===== src/rtl/run_seq_pkg.sv =====
// Shared state encodings and flag codes for the run sequencer.
// Imported by the top-level FSM and by its state-to-flag decoder.
package run_seq_pkg;

    typedef enum logic [1:0] {
        S_IDLE = 2'd0,
        S_ARM  = 2'd1,
        S_RUN  = 2'd2,
        S_DONE = 2'd3
    } state_t;

    localparam logic [1:0] FLAG_HOLD = 2'd2;
    localparam logic [1:0] FLAG_RUN  = 2'd1;
    localparam logic [1:0] FLAG_CLR  = 2'd0;

endpackage


===== src/rtl/state_flag_decode.sv =====
// Purely combinational state-to-flag decode. Every 2-bit state value maps to a
// defined flag, so the decode can never infer storage.
module state_flag_decode
    import run_seq_pkg::*;
(
    input  logic [1:0] state,
    output logic [1:0] flag
);

    always_comb begin
        flag = FLAG_HOLD;
        case (state)
            S_IDLE:  flag = FLAG_HOLD;
            S_ARM:   flag = FLAG_HOLD;
            S_RUN:   flag = FLAG_RUN;
            S_DONE:  flag = FLAG_CLR;
            default: flag = FLAG_HOLD;
        endcase
    end

endmodule


===== src/rtl/run_sequencer.sv =====
// Four-phase idle/arm/run/done sequencer with per-operation run length and abort.
// The flag is registered from the decode of next-state so it tracks curr_state.
module run_sequencer
    import run_seq_pkg::*;
#(
    parameter int CNT_W      = 8,
    parameter int ARM_CYCLES = 2
) (
    input  logic             clk,
    input  logic             rst,
    input  logic             start,
    input  logic             abort,
    input  logic [CNT_W-1:0] run_len,
    output logic [1:0]       curr_state,
    output logic [1:0]       flag,
    output logic             busy,
    output logic             done,
    output logic [CNT_W-1:0] cnt
);

    localparam logic [CNT_W-1:0] ARM_LAST = CNT_W'(ARM_CYCLES - 1);

    state_t           state_reg;
    state_t           state_next;
    logic [CNT_W-1:0] cnt_reg;
    logic [CNT_W-1:0] cnt_next;
    logic [CNT_W-1:0] len_q;
    logic [CNT_W-1:0] len_next;
    logic [CNT_W-1:0] run_last;
    logic [1:0]       flag_reg;
    logic [1:0]       flag_next;

    // Only evaluated in RUN, which is never entered with len_q == 0.
    assign run_last = len_q - CNT_W'(1);

    always_comb begin
        state_next = state_reg;
        len_next   = len_q;
        case (state_reg)
            S_IDLE: begin
                if (start && !abort) begin
                    state_next = S_ARM;
                    len_next   = run_len;
                end
            end
            S_ARM: begin
                if (abort) begin
                    state_next = S_IDLE;
                end else if (cnt_reg == ARM_LAST) begin
                    state_next = (len_q == '0) ? S_DONE : S_RUN;
                end
            end
            S_RUN: begin
                if (abort) begin
                    state_next = S_IDLE;
                end else if (cnt_reg == run_last) begin
                    state_next = S_DONE;
                end
            end
            S_DONE:  state_next = S_IDLE;
            default: state_next = S_IDLE;
        endcase
    end

    // Counter only advances while ARM or RUN is held; any state change clears it.
    always_comb begin
        cnt_next = '0;
        if ((state_next == state_reg) && ((state_reg == S_ARM) || (state_reg == S_RUN))) begin
            cnt_next = cnt_reg + CNT_W'(1);
        end
    end

    state_flag_decode u_decode (
        .state (state_next),
        .flag  (flag_next)
    );

    always_ff @(posedge clk) begin
        if (rst) begin
            state_reg <= S_IDLE;
            cnt_reg   <= '0;
            len_q     <= '0;
            flag_reg  <= FLAG_HOLD;
        end else begin
            state_reg <= state_next;
            cnt_reg   <= cnt_next;
            len_q     <= len_next;
            flag_reg  <= flag_next;
        end
    end

    assign curr_state = state_reg;
    assign flag       = flag_reg;
    assign busy       = (state_reg != S_IDLE);
    assign done       = (state_reg == S_DONE);
    assign cnt        = cnt_reg;

endmodule


===== config.mk =====
export PLATFORM = asap7
export DESIGN_NAME = run_sequencer
export DESIGN_NICKNAME = d
export VERILOG_FILES = /design/src/rtl/run_seq_pkg.sv /design/src/rtl/state_flag_decode.sv /design/src/rtl/run_sequencer.sv
export SDC_FILE = /design/constraint.sdc
export NUM_CORES = 1
export LEC_CHECK = 0
export BUFFER_PORTS_ARGS = -buffer_cell BUFx4_ASAP7_75t_R
export CORE_UTILIZATION = 60
export CORNER = TC
export DETAILED_ROUTE_END_ITERATION = 10
export HOLD_SLACK_MARGIN = 15.0
export PLACE_DENSITY = 0.86
export RECOVER_POWER = 25
export SYNTH_ARGS = -nofsm -noshare
export SYNTH_HDL_FRONTEND = slang
export SYNTH_SLANG_ARGS = --single-unit

===== constraint.sdc =====
# times in ps, capacitances in fF
create_clock -name clk -period 415 [get_ports clk]
set_input_delay 20.75 -clock clk [delete_from_list [all_inputs] [get_ports clk]]
set_output_delay 20.75 -clock clk [all_outputs]
set_load 5 [all_outputs]

===== asap7_excerpts/config.mk =====
# Excerpt of asap7/config.mk
# A value set with ?= is a default, which the design's own settings replace.
export DONT_USE_CELLS          = *x1p*_ASAP7* *xp*_ASAP7*
export DONT_USE_CELLS          += SDF* ICG*
export IO_PLACER_H             ?= M4
export IO_PLACER_V             ?= M5
export PLACE_DENSITY ?= 0.60
export MIN_ROUTING_LAYER       ?= M2
export MIN_CLK_ROUTING_LAYER   ?= M4
export MAX_ROUTING_LAYER       ?= M7

===== asap7_excerpts/tech.lef =====
# Excerpt of asap7/lef/asap7_tech_1x_201209.lef
LAYER M2
  TYPE ROUTING ;
  DIRECTION HORIZONTAL ;
  WIDTH 0.018 ;
  PITCH 0.045 0.036 ;
END M2
LAYER M3
  TYPE ROUTING ;
  DIRECTION VERTICAL ;
  PITCH 0.036 ;
  WIDTH 0.018 ;
END M3
LAYER M4
  TYPE ROUTING ;
  DIRECTION HORIZONTAL ;
  PITCH 0.048 ;
  WIDTH 0.024 ;
END M4
LAYER M5
  TYPE ROUTING ;
  DIRECTION VERTICAL ;
  PITCH 0.048 ;
  WIDTH 0.024 ;
END M5
LAYER M6
  TYPE ROUTING ;
  DIRECTION HORIZONTAL ;
  PITCH 0.064 ;
  WIDTH 0.032 ;
END M6
LAYER M7
  TYPE ROUTING ;
  DIRECTION VERTICAL ;
  PITCH 0.064 ;
  WIDTH 0.032 ;
  TYPE ROUTING ;
  DIRECTION VERTICAL ;
END M7
# Excerpt of asap7/lef/asap7sc7p5t_28_R_1x_220121a.lef
SITE asap7sc7p5t
  CLASS CORE ;
  SIZE 0.054 BY 0.270 ;
END asap7sc7p5t

===== asap7_excerpts/setRC.tcl =====
# Excerpt of asap7/setRC.tcl
# Resistance in kohm and capacitance in fF, per um of wire. Final timing uses extracted values instead.
set_layer_rc -layer M2 -resistance 4.62311E-02 -capacitance 1.84542E-01
set_layer_rc -layer M3 -resistance 3.63251E-02 -capacitance 1.53955E-01
set_layer_rc -layer M4 -resistance 2.03083E-02 -capacitance 1.89434E-01
set_layer_rc -layer M5 -resistance 1.93005E-02 -capacitance 1.71593E-01
set_layer_rc -layer M6 -resistance 1.18619E-02 -capacitance 1.76146E-01
set_layer_rc -layer M7 -resistance 1.25311E-02 -capacitance 1.47030E-01
set_wire_rc -signal -resistance 3.23151E-02 -capacitance 1.73323E-01
set_wire_rc -clock -resistance 5.13971E-02 -capacitance 1.44549E-01

===== asap7_excerpts/cells.lib =====
/* Parts of the Liberty data used for synthesis and timing (excerpt, values as in the source).
   Cells: for some kinds of gate, the type with the most total area after synthesis (run 1). It also
   covers part of the worst setup path after layout (run 1). Delay tables are given for some arcs of
   that path, cut to the rows and columns near its slews and loads. Of an arc's conditions, only
   those that set its delay on the path are kept. Further tables are examples, with their first few
   index points only. All files have the units and conditions of the first. Other cells, attributes
   and tables are omitted. */
/* asap7/lib/NLDM/asap7sc7p5t_INVBUF_RVT_TT_nldm_220122.lib.gz */
library (asap7sc7p5t_INVBUF_RVT_TT_nldm_211120) {
  delay_model : table_lookup;
  capacitive_load_unit (1,ff);
  leakage_power_unit : "1pW";
  time_unit : "1ps";
  voltage_unit : "1V";
  nom_temperature : 25;
  nom_voltage : 0.7;
  operating_conditions (PVT_0P7V_25C) {
    process : 1;
    temperature : 25;
    voltage : 0.7;
  }
  lu_table_template (delay_template_7x7_x1) {
    variable_1 : input_net_transition;
    variable_2 : total_output_net_capacitance;
  }
  cell (BUFx2_ASAP7_75t_R) {
    area : 0.0729;
    pin (Y) {
      direction : output;
      function : "A";
      max_capacitance : 92.16;
      timing () {
        related_pin : "A";
        timing_sense : positive_unate;
        timing_type : combinational;
        cell_rise (delay_template_7x7_x1) {
          index_1 ("20, 40, 80");
          index_2 ("1.44, 2.88");
          values ( \
            "22.2077, 25.515", \
            "27.6291, 31.04", \
            "34.9755, 38.488" \
          );
        }
      }
    }
    pin (A) {
      direction : input;
      capacitance : 0.534279;
      rise_capacitance : 0.534279;
      fall_capacitance : 0.53423;
    }
  }
  cell (INVx1_ASAP7_75t_R) {
    area : 0.04374;
    leakage_power () {
      value : 51.1588;
    }
    pin (Y) {
      direction : output;
      function : "!A";
      max_capacitance : 46.08;
    }
    pin (A) {
      direction : input;
      capacitance : 0.619928;
      rise_capacitance : 0.619928;
      fall_capacitance : 0.619647;
    }
  }
}
/* asap7/lib/NLDM/asap7sc7p5t_OA_RVT_TT_nldm_211120.lib.gz */
library (asap7sc7p5t_OA_RVT_TT_nldm_211120) {
  cell (OA211x2_ASAP7_75t_R) {
    area : 0.11664;
    leakage_power () {
      value : 158.446;
    }
    pin (Y) {
      direction : output;
      function : "(A1 * B * C) + (A2 * B * C)";
      max_capacitance : 92.16;
    }
    pin (A1) {
      direction : input;
      capacitance : 0.488092;
      rise_capacitance : 0.483123;
      fall_capacitance : 0.488092;
    }
    pin (A2) {
      direction : input;
      capacitance : 0.516908;
      rise_capacitance : 0.516651;
      fall_capacitance : 0.516908;
    }
    pin (B) {
      direction : input;
      capacitance : 0.393812;
      rise_capacitance : 0.393812;
      fall_capacitance : 0.387549;
    }
    pin (C) {
      direction : input;
      capacitance : 0.404454;
      rise_capacitance : 0.404454;
      fall_capacitance : 0.395856;
    }
  }
}
/* asap7/lib/NLDM/asap7sc7p5t_SEQ_RVT_TT_nldm_220123.lib */
library (asap7sc7p5t_SEQ_RVT_TT_nldm_220123) {
  lu_table_template (delay_template_7x7) {
    variable_1 : input_net_transition;
    variable_2 : total_output_net_capacitance;
  }
  power_lut_template (passive_power_template_7x1) {
    variable_1 : input_transition_time;
  }
  cell (DFFHQNx1_ASAP7_75t_R) {
    area : 0.2916;
    leakage_power () {
      value : 229.737;
    }
    pin (QN) {
      direction : output;
      function : "IQN";
      max_capacitance : 46.08;
      timing () {
        related_pin : "CLK";
        timing_sense : non_unate;
        timing_type : rising_edge;
        cell_rise (delay_template_7x7) {
          index_1 ("20, 40");
          index_2 ("5.76, 11.52");
          values ( \
            "77.9935, 101.628", \
            "83.3979, 107.046" \
          );
        }
      }
    }
    pin (CLK) {
      direction : input;
      capacitance : 0.474736;
      rise_capacitance : 0.474467;
      fall_capacitance : 0.474736;
      internal_power () {
        when : "(!D * !QN)";
        fall_power (passive_power_template_7x1) {
          index_1 ("5, 10, 20");
          values ( \
            "0.573837, 0.570405, 0.564506" \
          );
        }
      }
    }
    pin (D) {
      direction : input;
      capacitance : 0.558822;
      rise_capacitance : 0.558822;
      fall_capacitance : 0.555706;
    }
    ff (IQN,IQNN) {
      clocked_on : "CLK";
      next_state : "!D";
    }
  }
}
/* asap7/lib/NLDM/asap7sc7p5t_SIMPLE_RVT_TT_nldm_211120.lib.gz */
library (asap7sc7p5t_SIMPLE_RVT_TT_nldm_211120) {
  lu_table_template (delay_template_7x7_x1) {
    variable_1 : input_net_transition;
    variable_2 : total_output_net_capacitance;
  }
  cell (AND5x2_ASAP7_75t_R) {
    area : 0.2916;
    pin (Y) {
      direction : output;
      function : "(A * B * C * D * E)";
      max_capacitance : 368.64;
      timing () {
        related_pin : "A";
        timing_sense : positive_unate;
        timing_type : combinational;
        cell_rise (delay_template_7x7_x1) {
          index_1 ("40, 80");
          index_2 ("5.76, 11.52, 23.04");
          values ( \
            "49.6439, 62.7657, 86.5564", \
            "56.8208, 70.3166, 94.2847" \
          );
        }
      }
    }
    pin (A) {
      direction : input;
      capacitance : 0.997415;
      rise_capacitance : 0.99156;
      fall_capacitance : 0.997415;
    }
    pin (B) {
      direction : input;
      capacitance : 0.948971;
      rise_capacitance : 0.948971;
      fall_capacitance : 0.914831;
    }
    pin (C) {
      direction : input;
      capacitance : 0.977818;
      rise_capacitance : 0.977818;
      fall_capacitance : 0.94302;
    }
    pin (D) {
      direction : input;
      capacitance : 0.947618;
      rise_capacitance : 0.947618;
      fall_capacitance : 0.90668;
    }
    pin (E) {
      direction : input;
      capacitance : 0.934934;
      rise_capacitance : 0.934934;
      fall_capacitance : 0.895598;
    }
  }
  cell (NAND2x1_ASAP7_75t_R) {
    area : 0.08748;
    leakage_power () {
      value : 91.2355;
    }
    pin (Y) {
      direction : output;
      function : "(!A) + (!B)";
      max_capacitance : 46.08;
    }
    pin (A) {
      direction : input;
      capacitance : 0.990183;
      rise_capacitance : 0.990183;
      fall_capacitance : 0.953971;
    }
    pin (B) {
      direction : input;
      capacitance : 0.990331;
      rise_capacitance : 0.988843;
      fall_capacitance : 0.990331;
    }
  }
  cell (XNOR2x2_ASAP7_75t_R) {
    area : 0.16038;
    leakage_power () {
      value : 236.537;
    }
    pin (Y) {
      direction : output;
      function : "(A * B) + (!A * !B)";
      max_capacitance : 92.16;
      timing () {
        related_pin : "A";
        timing_sense : negative_unate;
        timing_type : combinational;
        when : "!B";
        cell_fall (delay_template_7x7_x1) {
          index_1 ("40, 80");
          index_2 ("1.44, 2.88");
          values ( \
            "43.2003, 46.8208", \
            "49.7252, 53.332" \
          );
        }
      }
    }
    pin (A) {
      direction : input;
      capacitance : 0.972655;
      rise_capacitance : 0.968393;
      fall_capacitance : 0.972655;
    }
    pin (B) {
      direction : input;
      capacitance : 0.940348;
      rise_capacitance : 0.940348;
      fall_capacitance : 0.83577;
    }
  }
}

# Word level (Yosys, flattened, before mapping)

Cells that the tools add are included.

Equality and inequality tests: 9
Bitwise gates (word level): 1
Muxes and demuxes: 8
Shift operators: 0
Reductions and logical operators: 11
Div/mod/pow operators: 0
$add $sub $neg: 2
$mul: 0
Order comparisons: 0

Operators by type and width:

| kind                                                 | count |
|---|---|
| 2-to-1 mux 2 bit                                     | 5 |
| adder 8 x 1 -> 8 bit (second input constant)         | 1 |
| equality test 2 bit (second input constant)          | 4 |
| equality test 8 x 1 -> 1 bit (second input constant) | 1 |
| equality test 8 bit                                  | 1 |
| logical NOT 8 bit                                    | 1 |
| case mux 2 bit (4 select lines)                      | 1 |
| subtractor 8 x 1 -> 8 bit (second input constant)    | 1 |
| case mux 2 bit (3 select lines)                      | 1 |
| equality test 2 x 1 -> 1 bit (second input constant) | 2 |
| logical NOT 2 bit                                    | 2 |
| OR reduction 2 bit                                   | 2 |
| equality test 2 bit                                  | 1 |
| logical AND 1 bit                                    | 2 |
| AND reduction 2 bit                                  | 1 |
| nonzero test 2 bit                                   | 1 |
| logical NOT 1 bit                                    | 1 |
| logical OR 1 bit                                     | 1 |
| 2-to-1 mux 1 bit                                     | 1 |
| inverter 1 bit                                       | 1 |

Bits in writable memories: 0
ROM bits: 0
Bits of input ports: 12
Bits in registers: 20
Memories kept: 0
Word-level logic and storage cells: 35
Bits in latches: 0

# Depth between registers and ports, before layout

Gate-level depths: netlist (run 1).

Depth in word-level cells: 9
Depth in mapped cells: 7
Mapped depth without buffers: 5

# Hierarchy

From an unflattened synthesis (run 1), not the netlist that was laid out.

Cell total of the unflattened synthesis: 130
Area, all modules: 17.336 um^2

Modules (own cells, without submodules):

| module            | cells an instance | area an instance (um^2) | sequential area each (um^2) | instances |
|---|---|---|---|---|
| run_sequencer     | 128               | 17.102                  | 5.832                       | 1 |
| state_flag_decode | 2                 | 0.233                   | 0.000                       | 1 |

# Least setup slack after synthesis (run 1)

OpenSTA, ideal clock, no wires.

Path kind: reg2reg
Start: register len_q[3]
End: register cnt_reg[0] (netlist: cnt[0])
Clock period less this slack: 293.2 ps
Data arrival time: 286.5 ps
Stages on the path, launching flop included: 7
Required time: 408.2 ps
Setup slack: 121.8 ps
Setup time: 6.8 ps
Path through: DFFHQNx1 AND5x2 AND3x1 XNOR2x2 OR4x1 BUFx6f OA211x2

Word-level cells in the longest chain between the ends: 9

RTL lines:

| what                                                                  | RTL line                                 | RTL |
|---|---|---|
| from (decl)                                                           | run_sequencer.sv:27                      | `logic [CNT_W-1:0] len_q;` |
| from (signal assigned)                                                | run_sequencer.sv:87                      | `len_q <= len_next;` |
| subtractor 8 x 1 -> 8 bit / logical NOT 8 bit (equally long branches) | run_sequencer.sv:34, run_sequencer.sv:50 |  |
| equality test 8 bit / 2-to-1 mux 1 bit (equally long branches)        | run_sequencer.sv:56, run_sequencer.sv:50 |  |
| 2-to-1 mux 2 bit, on equally long branches                            | run_sequencer.sv:56, run_sequencer.sv:49 |  |
| 2-to-1 mux 2 bit, on equally long branches                            | run_sequencer.sv:54, run_sequencer.sv:47 |  |
| case mux 2 bit (4 select lines) *                                     | run_sequencer.sv:39                      | `case (state_reg)` |
| equality test 2 bit *                                                 | run_sequencer.sv:68                      | `if ((state_next == state_reg) && ((state_reg == S_ARM) \|\| (state_reg == S_RUN))) begin` |
| logical AND 1 bit *                                                   | run_sequencer.sv:68                      |  |
| inverter 1 bit (no source line) *                                     | n/a                                      |  |
| OR reduction 2 bit (no source line) *                                 | n/a                                      |  |
| to (signal assigned)                                                  | run_sequencer.sv:86                      | `cnt_reg <= cnt_next;` |
| to (decl)                                                             | run_sequencer.sv:25                      | `logic [CNT_W-1:0] cnt_reg;` |

Every way passes the cells marked *; elsewhere a longest branch is shown, timed or not.
A chain may end at the register's enable or synchronous reset.

# Final worst setup path (run 1)

Start: register len_q[0]
End: register state_reg[0] (netlist: curr_state[0])

Word-level cells in the longest chain between the ends: 5

RTL lines:

| what                                                                  | RTL line                                 | RTL |
|---|---|---|
| subtractor 8 x 1 -> 8 bit / logical NOT 8 bit (equally long branches) | run_sequencer.sv:34, run_sequencer.sv:50 |  |
| equality test 8 bit / 2-to-1 mux 1 bit (equally long branches)        | run_sequencer.sv:56, run_sequencer.sv:50 |  |
| 2-to-1 mux 2 bit, on equally long branches                            | run_sequencer.sv:56, run_sequencer.sv:49 |  |
| 2-to-1 mux 2 bit, on equally long branches                            | run_sequencer.sv:54, run_sequencer.sv:47 |  |
| case mux 2 bit (4 select lines) *                                     | run_sequencer.sv:39                      |  |
| to (signal assigned)                                                  | run_sequencer.sv:85                      | `state_reg <= state_next;` |
| to (decl)                                                             | run_sequencer.sv:23                      | `state_t state_reg;` |

Marks and branches as above.

# The excerpt's cells in the synthesized netlist (run 1)

Instances and area:

| cell type        | count | area (um^2) |
|---|---|---|
| DFFHQNx1         | 20    | 5.832 |
| OA211x2          | 25    | 2.916 |
| XNOR2x2          | 10    | 1.604 |
| NAND2x1          | 13    | 1.137 |
| INVx1            | 18    | 0.787 |
| AND5x2           | 1     | 0.292 |
| BUFx2            | 4     | 0.292 |
| other types (22) | 49    | 5.526 |
| total            | 140   | 18.385 |

# Worst setup path after layout (run 1), arc by arc

Extracted parasitics: loads include the wires, and delays are computed at the effective capacitance, not at the whole load.

Path kind: reg2reg
Launch clock arrival: 47.2 ps

Arcs:

| cell type | timing arc | transitions  | input wire delay (ps) | input transition (ps) | load capacitance (fF) | arc delay (ps) | arrival at the output (ps) |
|---|---|---|---|---|---|---|---|
| DFFHQNx1  | CLK to QN  | rise to rise | 0.0                   | 34.5                  | 5.94                  | 82.5           | 129.7 |
| AND5x2    | A to Y     | rise to rise | 0.3                   | 63.8                  | 3.60                  | 48.7           | 178.8 |
| AND3x1    | C to Y     | rise to rise | 0.5                   | 26.6                  | 3.86                  | 41.0           | 220.3 |
| XNOR2x2   | A to Y     | rise to fall | 0.4                   | 41.2                  | 0.61                  | 41.3           | 262.0 |
| OR4x1     | D to Y     | fall to fall | 0.0                   | 9.2                   | 6.87                  | 62.7           | 324.7 |
| AOI211x1  | A2 to Y    | fall to rise | 0.6                   | 57.2                  | 0.61                  | 19.9           | 345.2 |
| BUFx2     | A to Y     | rise to rise | 0.0                   | 22.1                  | 0.82                  | 21.3           | 366.6 |

Data arrival time: 366.7 ps
Required time: 451.9 ps
Setup slack: 85.3 ps

==> flow_summary.ini, run 1 <==
[detailed_routing]
drtAntennaViolNets = 0
drt_iter0_drc = 47
vias = 1414
drt_pre_antenna_iters = 2
post_drt_wl_per_cell_um = 1.64
viasPerCell = 6.61
wl_um = 352
drc_errors = 0

[clock_tree]
clkTransAtPathRegs_ps = 35
cts-resized-gates = 0
cts_max_path_buffers = 2
cts_tree = done
insertion_delay_ps = 48
cts_made_buffers = 3
cts.sinks = 20
ctsHtreeMaxLevel = 1
clock_tree.root_cell = BUFx2

[floorplanning]
die_height_um = 7.54
ios = 26
start_util = 0.618
num_rows = 20
die_w_um = 7.54
core_area_um2 = 29.7
fp.dieArea_um2 = 56.8

[worst_setup_path]
crit_cells = 6
slowest_delay_ps = 83
crit_path_cell_trace = AND5x2 -> AND3x1 -> XNOR2x2 -> OR4x1 -> AOI211x1 -> BUFx2
path_max_fanout = 10
end_kind = flop
r2r-start = len_q[0]
r2r-end = curr_state[0]
cp_top_family = simple AND/OR/NAND/NOR gates
r2r_cells = 6
ff2ff_setup_slack_ps = 85
start_kind = flop
cp.buffers_inverters = 1
cp_slowest_cell = DFFHQNx1
cp.required_ps = 452
critical_path_arrival_ps = 367
critPathKind = reg -> reg

[cells_and_area]
nets = 187
most-common-layout-cells = 25 x OA211x2, 25 x BUFx4, 20 x DFFHQNx1
diodes = 0
drive_gt1_frac = 0.511
area_growth_pct = 23.3

[synth]
synthFlopType = DFFHQNx1
synth_seq_cells = 20
async_flop_share = 0
syn_area_um2 = 18.4
synth.area.top_cells = DFFHQNx1 32%, OA211x2 16%, XNOR2x2 8.7%, NAND2x1 6.2%, INVx1 4.3%
synth_top_cell_by_area = DFFHQNx1
synthCells = 140
yosysTopAreaCellShare = 0.317
syn_area_per_cell_um2 = 0.131
syn_nets = 152
ys_warn_count = 1
ys_seq_area_frac = 0.317
yosysUniqueCellTypes = 29

[placed_design]
dpl_worst_slack_ps = 97.8
gp_congestion = 0.511
port_buffers = 25
dp_hpwl_um = 267

[global_route]
groute.usage.overall = 0.0791
grt_first_pass_wirelength_um = 591
grt_max_degree = 14
grt-ovfl-total = 0
grt_pass1_vias = 1333

[timing]
fin_worst_skew_ps = 4.13
relSlewSlack = 0.680
setup_viol = 0
layout_min_cycle_time_ps = 330
slew_viol_final = 0
finalHoldViolCount = 0
setup_tns_ps = 0
fin_crit_sh = 0.795
fmax_mhz = 3030
holdWs_ps = 15.7
rsz0062_at_grt = false
fin_ws_ps = 85.3
worst_pin_slew_ps = 102

[min_path]
min_to = curr_state[1]
min_path_type = in -> reg
worstHoldStart = abort
hold-path-cell-count = 3

[power_and_ir_drop]
p_leak_nw = 21.8
vdd_ir_drop_max_uv = 3590
finalPower_mw = 0.120
cellPowerDensity_nw_per_um2 = 5310

[job]
drv_cap = 0

[outcome]
outcome = finished clean
==> how the worst max path moves through the flow <==
stage	startpoint	slack (ps)	to
floorplan	len_q[3]	122	cnt[0]
global placement	len_q[0]	102	cnt[6]
detailed placement	len_q[0]	98	cnt[3]
CTS	len_q[0]	87	curr_state[0]
global route	len_q[0]	77	curr_state[0]
finish	len_q[0]	85	curr_state[0]
==> synth_stat cells (all sizes together), types with 2 or more instances <==
library cell,instances
OR3,3
XOR2,3
AOI21,3
AO21,6
DFFHQN,20
OR5,3
OA211,25
AOI211,3
AND3,7
OA21,3
NAND2,13
XNOR2,12
INV,18
BUF,7
AND2,4
OR4,2
==> worst reg2reg max path, stage by stage (launching register included) <==
cell      delay (ps)
DFFHQNx1          83
AND5x2            49
AND3x1            42
XNOR2x2           42
OR4x1             63
AOI211x1          21
BUFx2             21
==> stage by stage <==
stage / util / cell area [um^2] / instances
final: 0.762 / 22.7 / 214
after detailed placement: 0.722 / 21.5 / 198
after global routing: 0.762 / 22.7 / 214
after floorplan: - / 18.4 / 140
after global placement: 0.722 / 21.5 / 198
after CTS: 0.762 / 22.7 / 214
==> layer usage <==
metal  global-route usage  routed length [um]  share of wire
M2                  0.170                 125           0.36
M7                      0                   0              0
M5                 0.0308                  16          0.045
M3                  0.167                 182           0.52
M6                      0                   0              0
M4                 0.0151                  28          0.080
==> logic make-up (layout without fill, tap and decap cells) <==
family | Yosys count | count (layout) | share of synthesized area
AO/OA/AOI/OAI | 43 | 43 | 0.272
flip-flops | 20 | 20 | 0.317
XOR/XNOR | 15 | 15 | 0.132
AND/OR/NAND/NOR | 37 | 37 | 0.201
buffers and inverters | 25 | 59 | 0.0777
==> area by class of cell <==
cell class                 count  area, um^2
clock buffer                   4       0.335
multi-input combinational     95        11.1
timing repair buffer          37        3.43
sequential                    20        5.83
tap                           40        1.17
fill                         161        7.07
inverter                      18       0.787
==> power by group <==
group | internal (mW) | switching [mW] | total, mW
clock network | 0.0119 | 0.0177 | 0.0295
registers | 0.0590 | 0.00333 | 0.0623
logic | 0.0162 | 0.0122 | 0.0285
==> repair_timing <==
item / in CTS / in global routing
setup buffers: 0 / 0
hold endpoints to repair: 12 / 0
hold buffers: 12 / 0
(Power assumes the default switching activity.)
==> run 2, diff against run 1 <==
--- a/config.mk
+++ b/config.mk
@@ -6,11 +6,11 @@
 export NUM_CORES = 1
 export LEC_CHECK = 0
 export BUFFER_PORTS_ARGS = -buffer_cell BUFx4_ASAP7_75t_R
-export CORE_UTILIZATION = 60
+export CORE_UTILIZATION = 56
 export CORNER = TC
 export DETAILED_ROUTE_END_ITERATION = 10
 export HOLD_SLACK_MARGIN = 15.0
-export PLACE_DENSITY = 0.86
+export PLACE_DENSITY = 0.81
 export RECOVER_POWER = 25
 export SYNTH_ARGS = -nofsm -noshare
 export SYNTH_HDL_FRONTEND = slang
==> constraint.sdc (replaced) <==
# times in ps, capacitances in fF
create_clock -name clk -period 305 [get_ports clk]
set_input_delay 15.25 -clock clk [delete_from_list [all_inputs] [get_ports clk]]
set_output_delay 15.25 -clock clk [all_outputs]
set_load 5 [all_outputs]
==> run 2 against run 1 <==
Maximum frequency increased by 11%. Register-to-register slack got worse by 76 ps. Setup slack got worse by 76 ps. Sequential share of layout area decreased by 1.2 points. Die area increased by 5.2%. Via count increased by 4.0%. Flip-flop and latch count unchanged. Worst hold slack improved by 3.0 ps. Cell count increased by 6.1%. Critical endpoint is now cnt[5]. Core utilization increased by 1.3 points. Critical path type unchanged. Clock skew increased by 0.30 ps. Largest cell class unchanged. First-iteration DRC count decreased by 45%.
==> flow_summary.ini, run 2 (same netlist as run 1, synthesis figures left out) <==
[clock_tree]
cts.sinks = 20
cts_tree = done
clock_tree.root_cell = BUFx2
ctsHtreeMaxLevel = 1
cts_made_buffers = 3
cts_max_path_buffers = 2
insertion_delay_ps = 47
clkTransAtPathRegs_ps = 36

[cells_and_area]
area_growth_pct = 29.2
nets = 200
fillers = 147
layoutNonFillerInstCount = 227
drive_gt1_frac = 0.551
most-common-layout-cells = 25 x OA211x2, 25 x BUFx4, 20 x DFFHQNx1
diodes = 0

[timing]
fin_crit_sh = 0.971
layout_min_cycle_time_ps = 296
slew_viol_final = 0
finalHoldViolCount = 0
fin_worst_skew_ps = 4.43
worst_pin_slew_ps = 102
fmax_mhz = 3380
relSlewSlack = 0.680
rsz0062_at_grt = false
setup_viol = 0
setup_tns_ps = 0

[global_route]
grt-ovfl-total = 0
busiest_layer = M2
m2_usage = 0.163
use_m4 = 0.0224
grt_use_m3 = 0.161
grt_first_pass_wirelength_um = 598
grt_max_degree = 14
grt_pass1_vias = 1423
groute.usage.overall = 0.0761

[floorplanning]
core_area_um2 = 30.6
num_rows = 20
die_w_um = 7.73
ios = 26
die_height_um = 7.73
start_util = 0.600
fp.dieArea_um2 = 59.7

[power_and_ir_drop]
vdd_ir_drop_max_uv = 4620
cellPowerDensity_nw_per_um2 = 6920
p_leak_nw = 23.7

[placed_design]
gp_congestion = 0.499
port_buffers = 25
dp_hpwl_um = 282
dp_cells = 208

[detailed_routing]
viasPerCell = 6.48
drt_iter0_drc = 26
drt_pre_antenna_iters = 4
drtAntennaViolNets = 0
post_drt_wl_per_cell_um = 1.59
vias = 1471
wl_um = 360
drc_errors = 0

[min_path]
min_path_type = in -> reg

[worst_setup_path]
cp.required_ps = 352
critPathKind = reg -> reg
end_kind = flop
ff2ff_setup_slack_ps = 9
path_max_fanout = 10
critical_path_arrival_ps = 344
start_kind = flop

[outcome]
outcome = finished clean

[job]
drv_cap = 0
## run 2: cell types whose count changed in the layout (fill, tap and decap cells not counted), sizes merged
cell	before	now
BUF	41	53
INV	18	19
## run 2: where the power goes
group          switching (mW)  total [mW]  internal, mW
Sequential            0.00308      0.0833        0.0802
Clock                  0.0252      0.0368        0.0116
Combinational          0.0188      0.0443        0.0255
Total                  0.0470       0.164         0.117
## run 2: critical path, cell delays in order, from the launching register on
cell	delay [ps]
DFFHQNx1	73
AND5x2	52
XNOR2x2	38
OR4x1	37
OR4x2	56
OA211x2	40
## run 2: timing repair
| item | in CTS | in global routing |
|---|---|---|
| hold buffers | 14 | 0 |
| gates resized for setup | 0 | 1 |
| hold endpoints to repair | 20 | 0 |
| setup buffers | 0 | 1 |
| endpoints found under the setup margin | 0 | 9 |
## run 2: final cells by class
| cell class | instances | area [um^2] | area share |
|---|---|---|---|
| multi-input combinational | 95 | 11.1 | 0.469 |
| sequential | 20 | 5.83 | 0.246 |
| timing repair buffer | 50 | 4.53 | 0.191 |
| tap | 40 | 1.17 | 0.0491 |
| inverter | 18 | 0.787 | 0.0331 |
| clock buffer | 3 | 0.219 | 0.00921 |
| clock inverter | 1 | 0.0729 | 0.00307 |
## run 2: path summary, 6_finish.rpt
kind | cells past startpoint | from | end
max | 5 | len_q[3] | cnt[5]
min | 3 | run_len[2] | len_q[2]
max reg2reg | 5 | len_q[3] | cnt[5]
min reg2reg | 2 | len_q[6] | len_q[6]
## run 2: routing by layer
metal / vias to the layer above / wire length (um)
M4: 17 / 34
M3: 87 / 179
M2: 780 / 130
M5: 0 / 16
M6: 0 / 0
M7: - / 0
M1: 587 / -
## run 2: stage by stage
| step | utilization | instance area, um^2 | hold slack (ps) | power [mW] | setup WS (ps) |
|---|---|---|---|---|---|
| 2_1_floorplan | - | 18.4 | 10.9 | 0.117 | 11.8 |
| 3_3_place_gp | 0.730 | 22.3 | 37.3 | 0.127 | 5.18 |
| 3_5_place_dp | 0.730 | 22.3 | 37.1 | 0.128 | 1.84 |
| 4_1_cts | 0.772 | 23.6 | 18.8 | 0.164 | 0.131 |
| 5_1_grt | 0.776 | 23.8 | 17.3 | 0.169 | 3.56 |
| 6_report | 0.776 | 23.8 | 18.7 | 0.164 | 8.87 |
==> run 3, diff against run 2 <==
--- a/config.mk
+++ b/config.mk
@@ -6,12 +6,14 @@
 export NUM_CORES = 1
 export LEC_CHECK = 0
 export BUFFER_PORTS_ARGS = -buffer_cell BUFx4_ASAP7_75t_R
-export CORE_UTILIZATION = 56
+export CORE_UTILIZATION = 55
 export CORNER = TC
 export DETAILED_ROUTE_END_ITERATION = 10
 export HOLD_SLACK_MARGIN = 15.0
-export PLACE_DENSITY = 0.81
+export PLACE_DENSITY = 0.8
 export RECOVER_POWER = 25
 export SYNTH_ARGS = -nofsm -noshare
 export SYNTH_HDL_FRONTEND = slang
+export SYNTH_HIERARCHICAL = 1
+export SYNTH_MINIMUM_KEEP_SIZE = 0
 export SYNTH_SLANG_ARGS = --single-unit
==> run 3 against run 2 <==
Clock power grew 10%. Synthesized cell count shrank 7.1%. Critical endpoint is now cnt[4]. Maximum frequency grew 0.77%. Sequential share of layout area grew 1.9 points. Critical path depth grew 1. Setup slack gained 2.3 ps. Synthesized area shrank 5.7%. Clock-buffer cell count grew 1. Final area shrank 7.1%. Power grew 3.1%. Core utilization shrank 4.1 points. Highest routed layer unchanged. First-iteration DRC count grew 23%.
==> flow_summary.ini, run 3 <==
[cells_and_area]
ff_latch_area_um2 = 5.83
mostFrequentLayoutCell = BUFx4
drive_gt1_frac = 0.506
multiInputGateArea_um2 = 10.3
diodes = 0
area_growth_pct = 27.2
most-common-layout-cells = 25 x BUFx4, 20 x DFFHQNx1, 16 x INVx1
nets = 181
fillers = 163

[floorplanning]
die_height_um = 7.61
num_rows = 20
die_w_um = 7.61
fp.dieArea_um2 = 58.0
core_area_um2 = 30.0
ios = 26
start_util = 0.577

[detailed_routing]
drt-m2-wl_um = 110
vias = 1250
drt_iter0_drc = 32
m4_length_um = 21
wl_um = 323
wl_m3_um = 175
drc_errors = 0
viasPerCell = 6.01
post_drt_wl_per_cell_um = 1.55
drt_pre_antenna_iters = 2
drtAntennaViolNets = 0

[worst_setup_path]
endpoint = cnt[4]
r2r-end = cnt[4]
cp.buffers_inverters = 0
r2r-start = len_q[2]
crit_cells = 6
ff2ff_setup_slack_ps = 11
cp-startpoint = len_q[2]
start_kind = flop
cp_top_family = simple AND/OR/NAND/NOR gates
r2r_cells = 6
worst_path_most_repeated_cell = AND5x2
critPathKind = reg -> reg
critical_path_arrival_ps = 329
slowest_delay_ps = 79
path_max_fanout = 8
end_kind = flop
cp.required_ps = 340
crit_path_cell_trace = AND5x2 -> XNOR2x1 -> OR3x1 -> AO211x2 -> AO21x2 -> AND5x2
cp_slowest_cell = DFFHQNx1

[timing]
holdWs_ps = 17.9
fin_crit_sh = 0.963
layout_min_cycle_time_ps = 294
relSlewSlack = 0.632
fmax_mhz = 3400
worst_pin_slew_ps = 118
setup_viol = 0
rsz0062_at_grt = false
finalHoldViolCount = 0
fin_worst_skew_ps = 4.41
slew_viol_final = 0
setup_tns_ps = 0

[synth]
synthFlopType = DFFHQNx1
synthTopCellsByCount = 20 x DFFHQNx1, 16 x INVx1, 10 x NAND2x1, 10 x XNOR2x2, 8 x OA211x2
yosysTopAreaCellShare = 0.336
ys_warn_count = 33
async_flop_share = 0
ys_seq_area_frac = 0.336
synth.area.top_cells = DFFHQNx1 34%, XNOR2x2 9.3%, OA211x2 5.4%, NAND2x1 5.0%, AND4x2 4.0%
synth.most_common_cell = DFFHQNx1
syn_nets = 142
synthCells = 130
synth_seq_cells = 20
syn_area_per_cell_um2 = 0.133
yosysUniqueCellTypes = 27
syn_area_um2 = 17.3
synth_top_cell_by_area = DFFHQNx1

[min_path]
min_path_type = in -> reg

[clock_tree]
cts_made_buffers = 3
clock_tree.root_cell = BUFx2
clkTransAtPathRegs_ps = 36
cts_tree = done
cts.sinks = 20
ctsHtreeMaxLevel = 1
insertion_delay_ps = 47
cts_max_path_buffers = 2

[global_route]
grt_max_degree = 15
m2_usage = 0.141
busiest_layer = M3
grt_first_pass_wirelength_um = 558
groute.usage.overall = 0.0735
grt-ovfl-total = 0
use_m4 = 0.0205
grt_use_m3 = 0.166
grt_pass1_vias = 1274

[power_and_ir_drop]
vdd_ir_drop_max_uv = 4090
p_leak_nw = 21.1
power_frac_clock = 0.240
p_seq_frac = 0.506
p_switching_mw = 0.0486
switching_share = 0.287
p_int_mw = 0.121
combPwrFrac = 0.255
cellPowerDensity_nw_per_um2 = 7680

[outcome]
outcome = finished clean

[placed_design]
dp_hpwl_um = 254
port_buffers = 25
gp_congestion = 0.477

[job]
drv_cap = 0
run 3: metal layers:
metal,part of all wire,up-vias
M7,0,-
M6,0,0
M5,0.050,0
M4,0.065,18
M3,0.54,54
M2,0.34,659
M1,-,519
run 3: layout make-up:
cell class / instances / area share
inverters: 17 / 0.0357
flip-flops and latches: 20 / 0.264
well taps: 40 / 0.0529
multi-input cells: 88 / 0.469
clock buffers: 4 / 0.0152
repair buffers: 39 / 0.163
run 3: timing repair:
item / 4_1_cts / 5_1_grt
hold buffers: 11 / 0
setup buffers: 0 / 0
hold endpoints to repair: 18 / 0
resized for setup: 0 / 0
run 3: power groups by stage:
| stage | clock (mW) | sequential, mW | combinational, mW |
|---|---|---|---|
| final | 0.0406 | 0.0857 | 0.0431 |
| after global routing | 0.0431 | 0.0860 | 0.0449 |
| after CTS | 0.0405 | 0.0857 | 0.0430 |
| after detailed placement | 0 | 0.0891 | 0.0405 |
| after global placement | 0 | 0.0890 | 0.0401 |
| after floorplan | 0 | 0.0874 | 0.0345 |
run 3: worst reg2reg max path: cells and delay by family (launching register included):
kind             cells  stage delay (ps)
AND/OR/NAND/NOR      3              116
flip-flops           1               79
AO/OA/AOI/OAI        2               59
XOR/XNOR             1               28
run 3: how the worst min path moves through the flow:
stage	from	to	slack, ps	cells past startpoint
CTS	run_len[3]	len_q[3]	18	3
global placement	rst	flag[1]	51	2
detailed placement	rst	flag[1]	52	2
finish	abort	curr_state[0]	18	4
floorplan	rst	flag[1]	26	1
global route	run_len[4]	len_q[4]	16	3
run 3: logic make-up (layout without fill, tap and decap cells):
logic type             Yosys count  in the layout  share of synthesized area
AND/OR/NAND/NOR                 47             47                      0.282
AO/OA/AOI/OAI                   26             26                      0.174
XOR/XNOR                        15             15                      0.140
flip-flops                      20             20                      0.336
buffers and inverters           22             60                     0.0673
run 3: stage by stage:
| stage | setup WS (ps) | instances | instance area (um^2) | util | total power, mW |
|---|---|---|---|---|---|
| after floorplan | 21.8 | 130 | 17.3 | - | 0.122 |
| after global placement | 18.0 | 193 | 20.9 | 0.697 | 0.129 |
| after detailed placement | 15.5 | 193 | 20.9 | 0.697 | 0.130 |
| after CTS | 12.0 | 208 | 22.1 | 0.735 | 0.169 |
| after global routing | 0.423 | 208 | 22.1 | 0.734 | 0.174 |
| final | 11.1 | 208 | 22.1 | 0.734 | 0.169 |
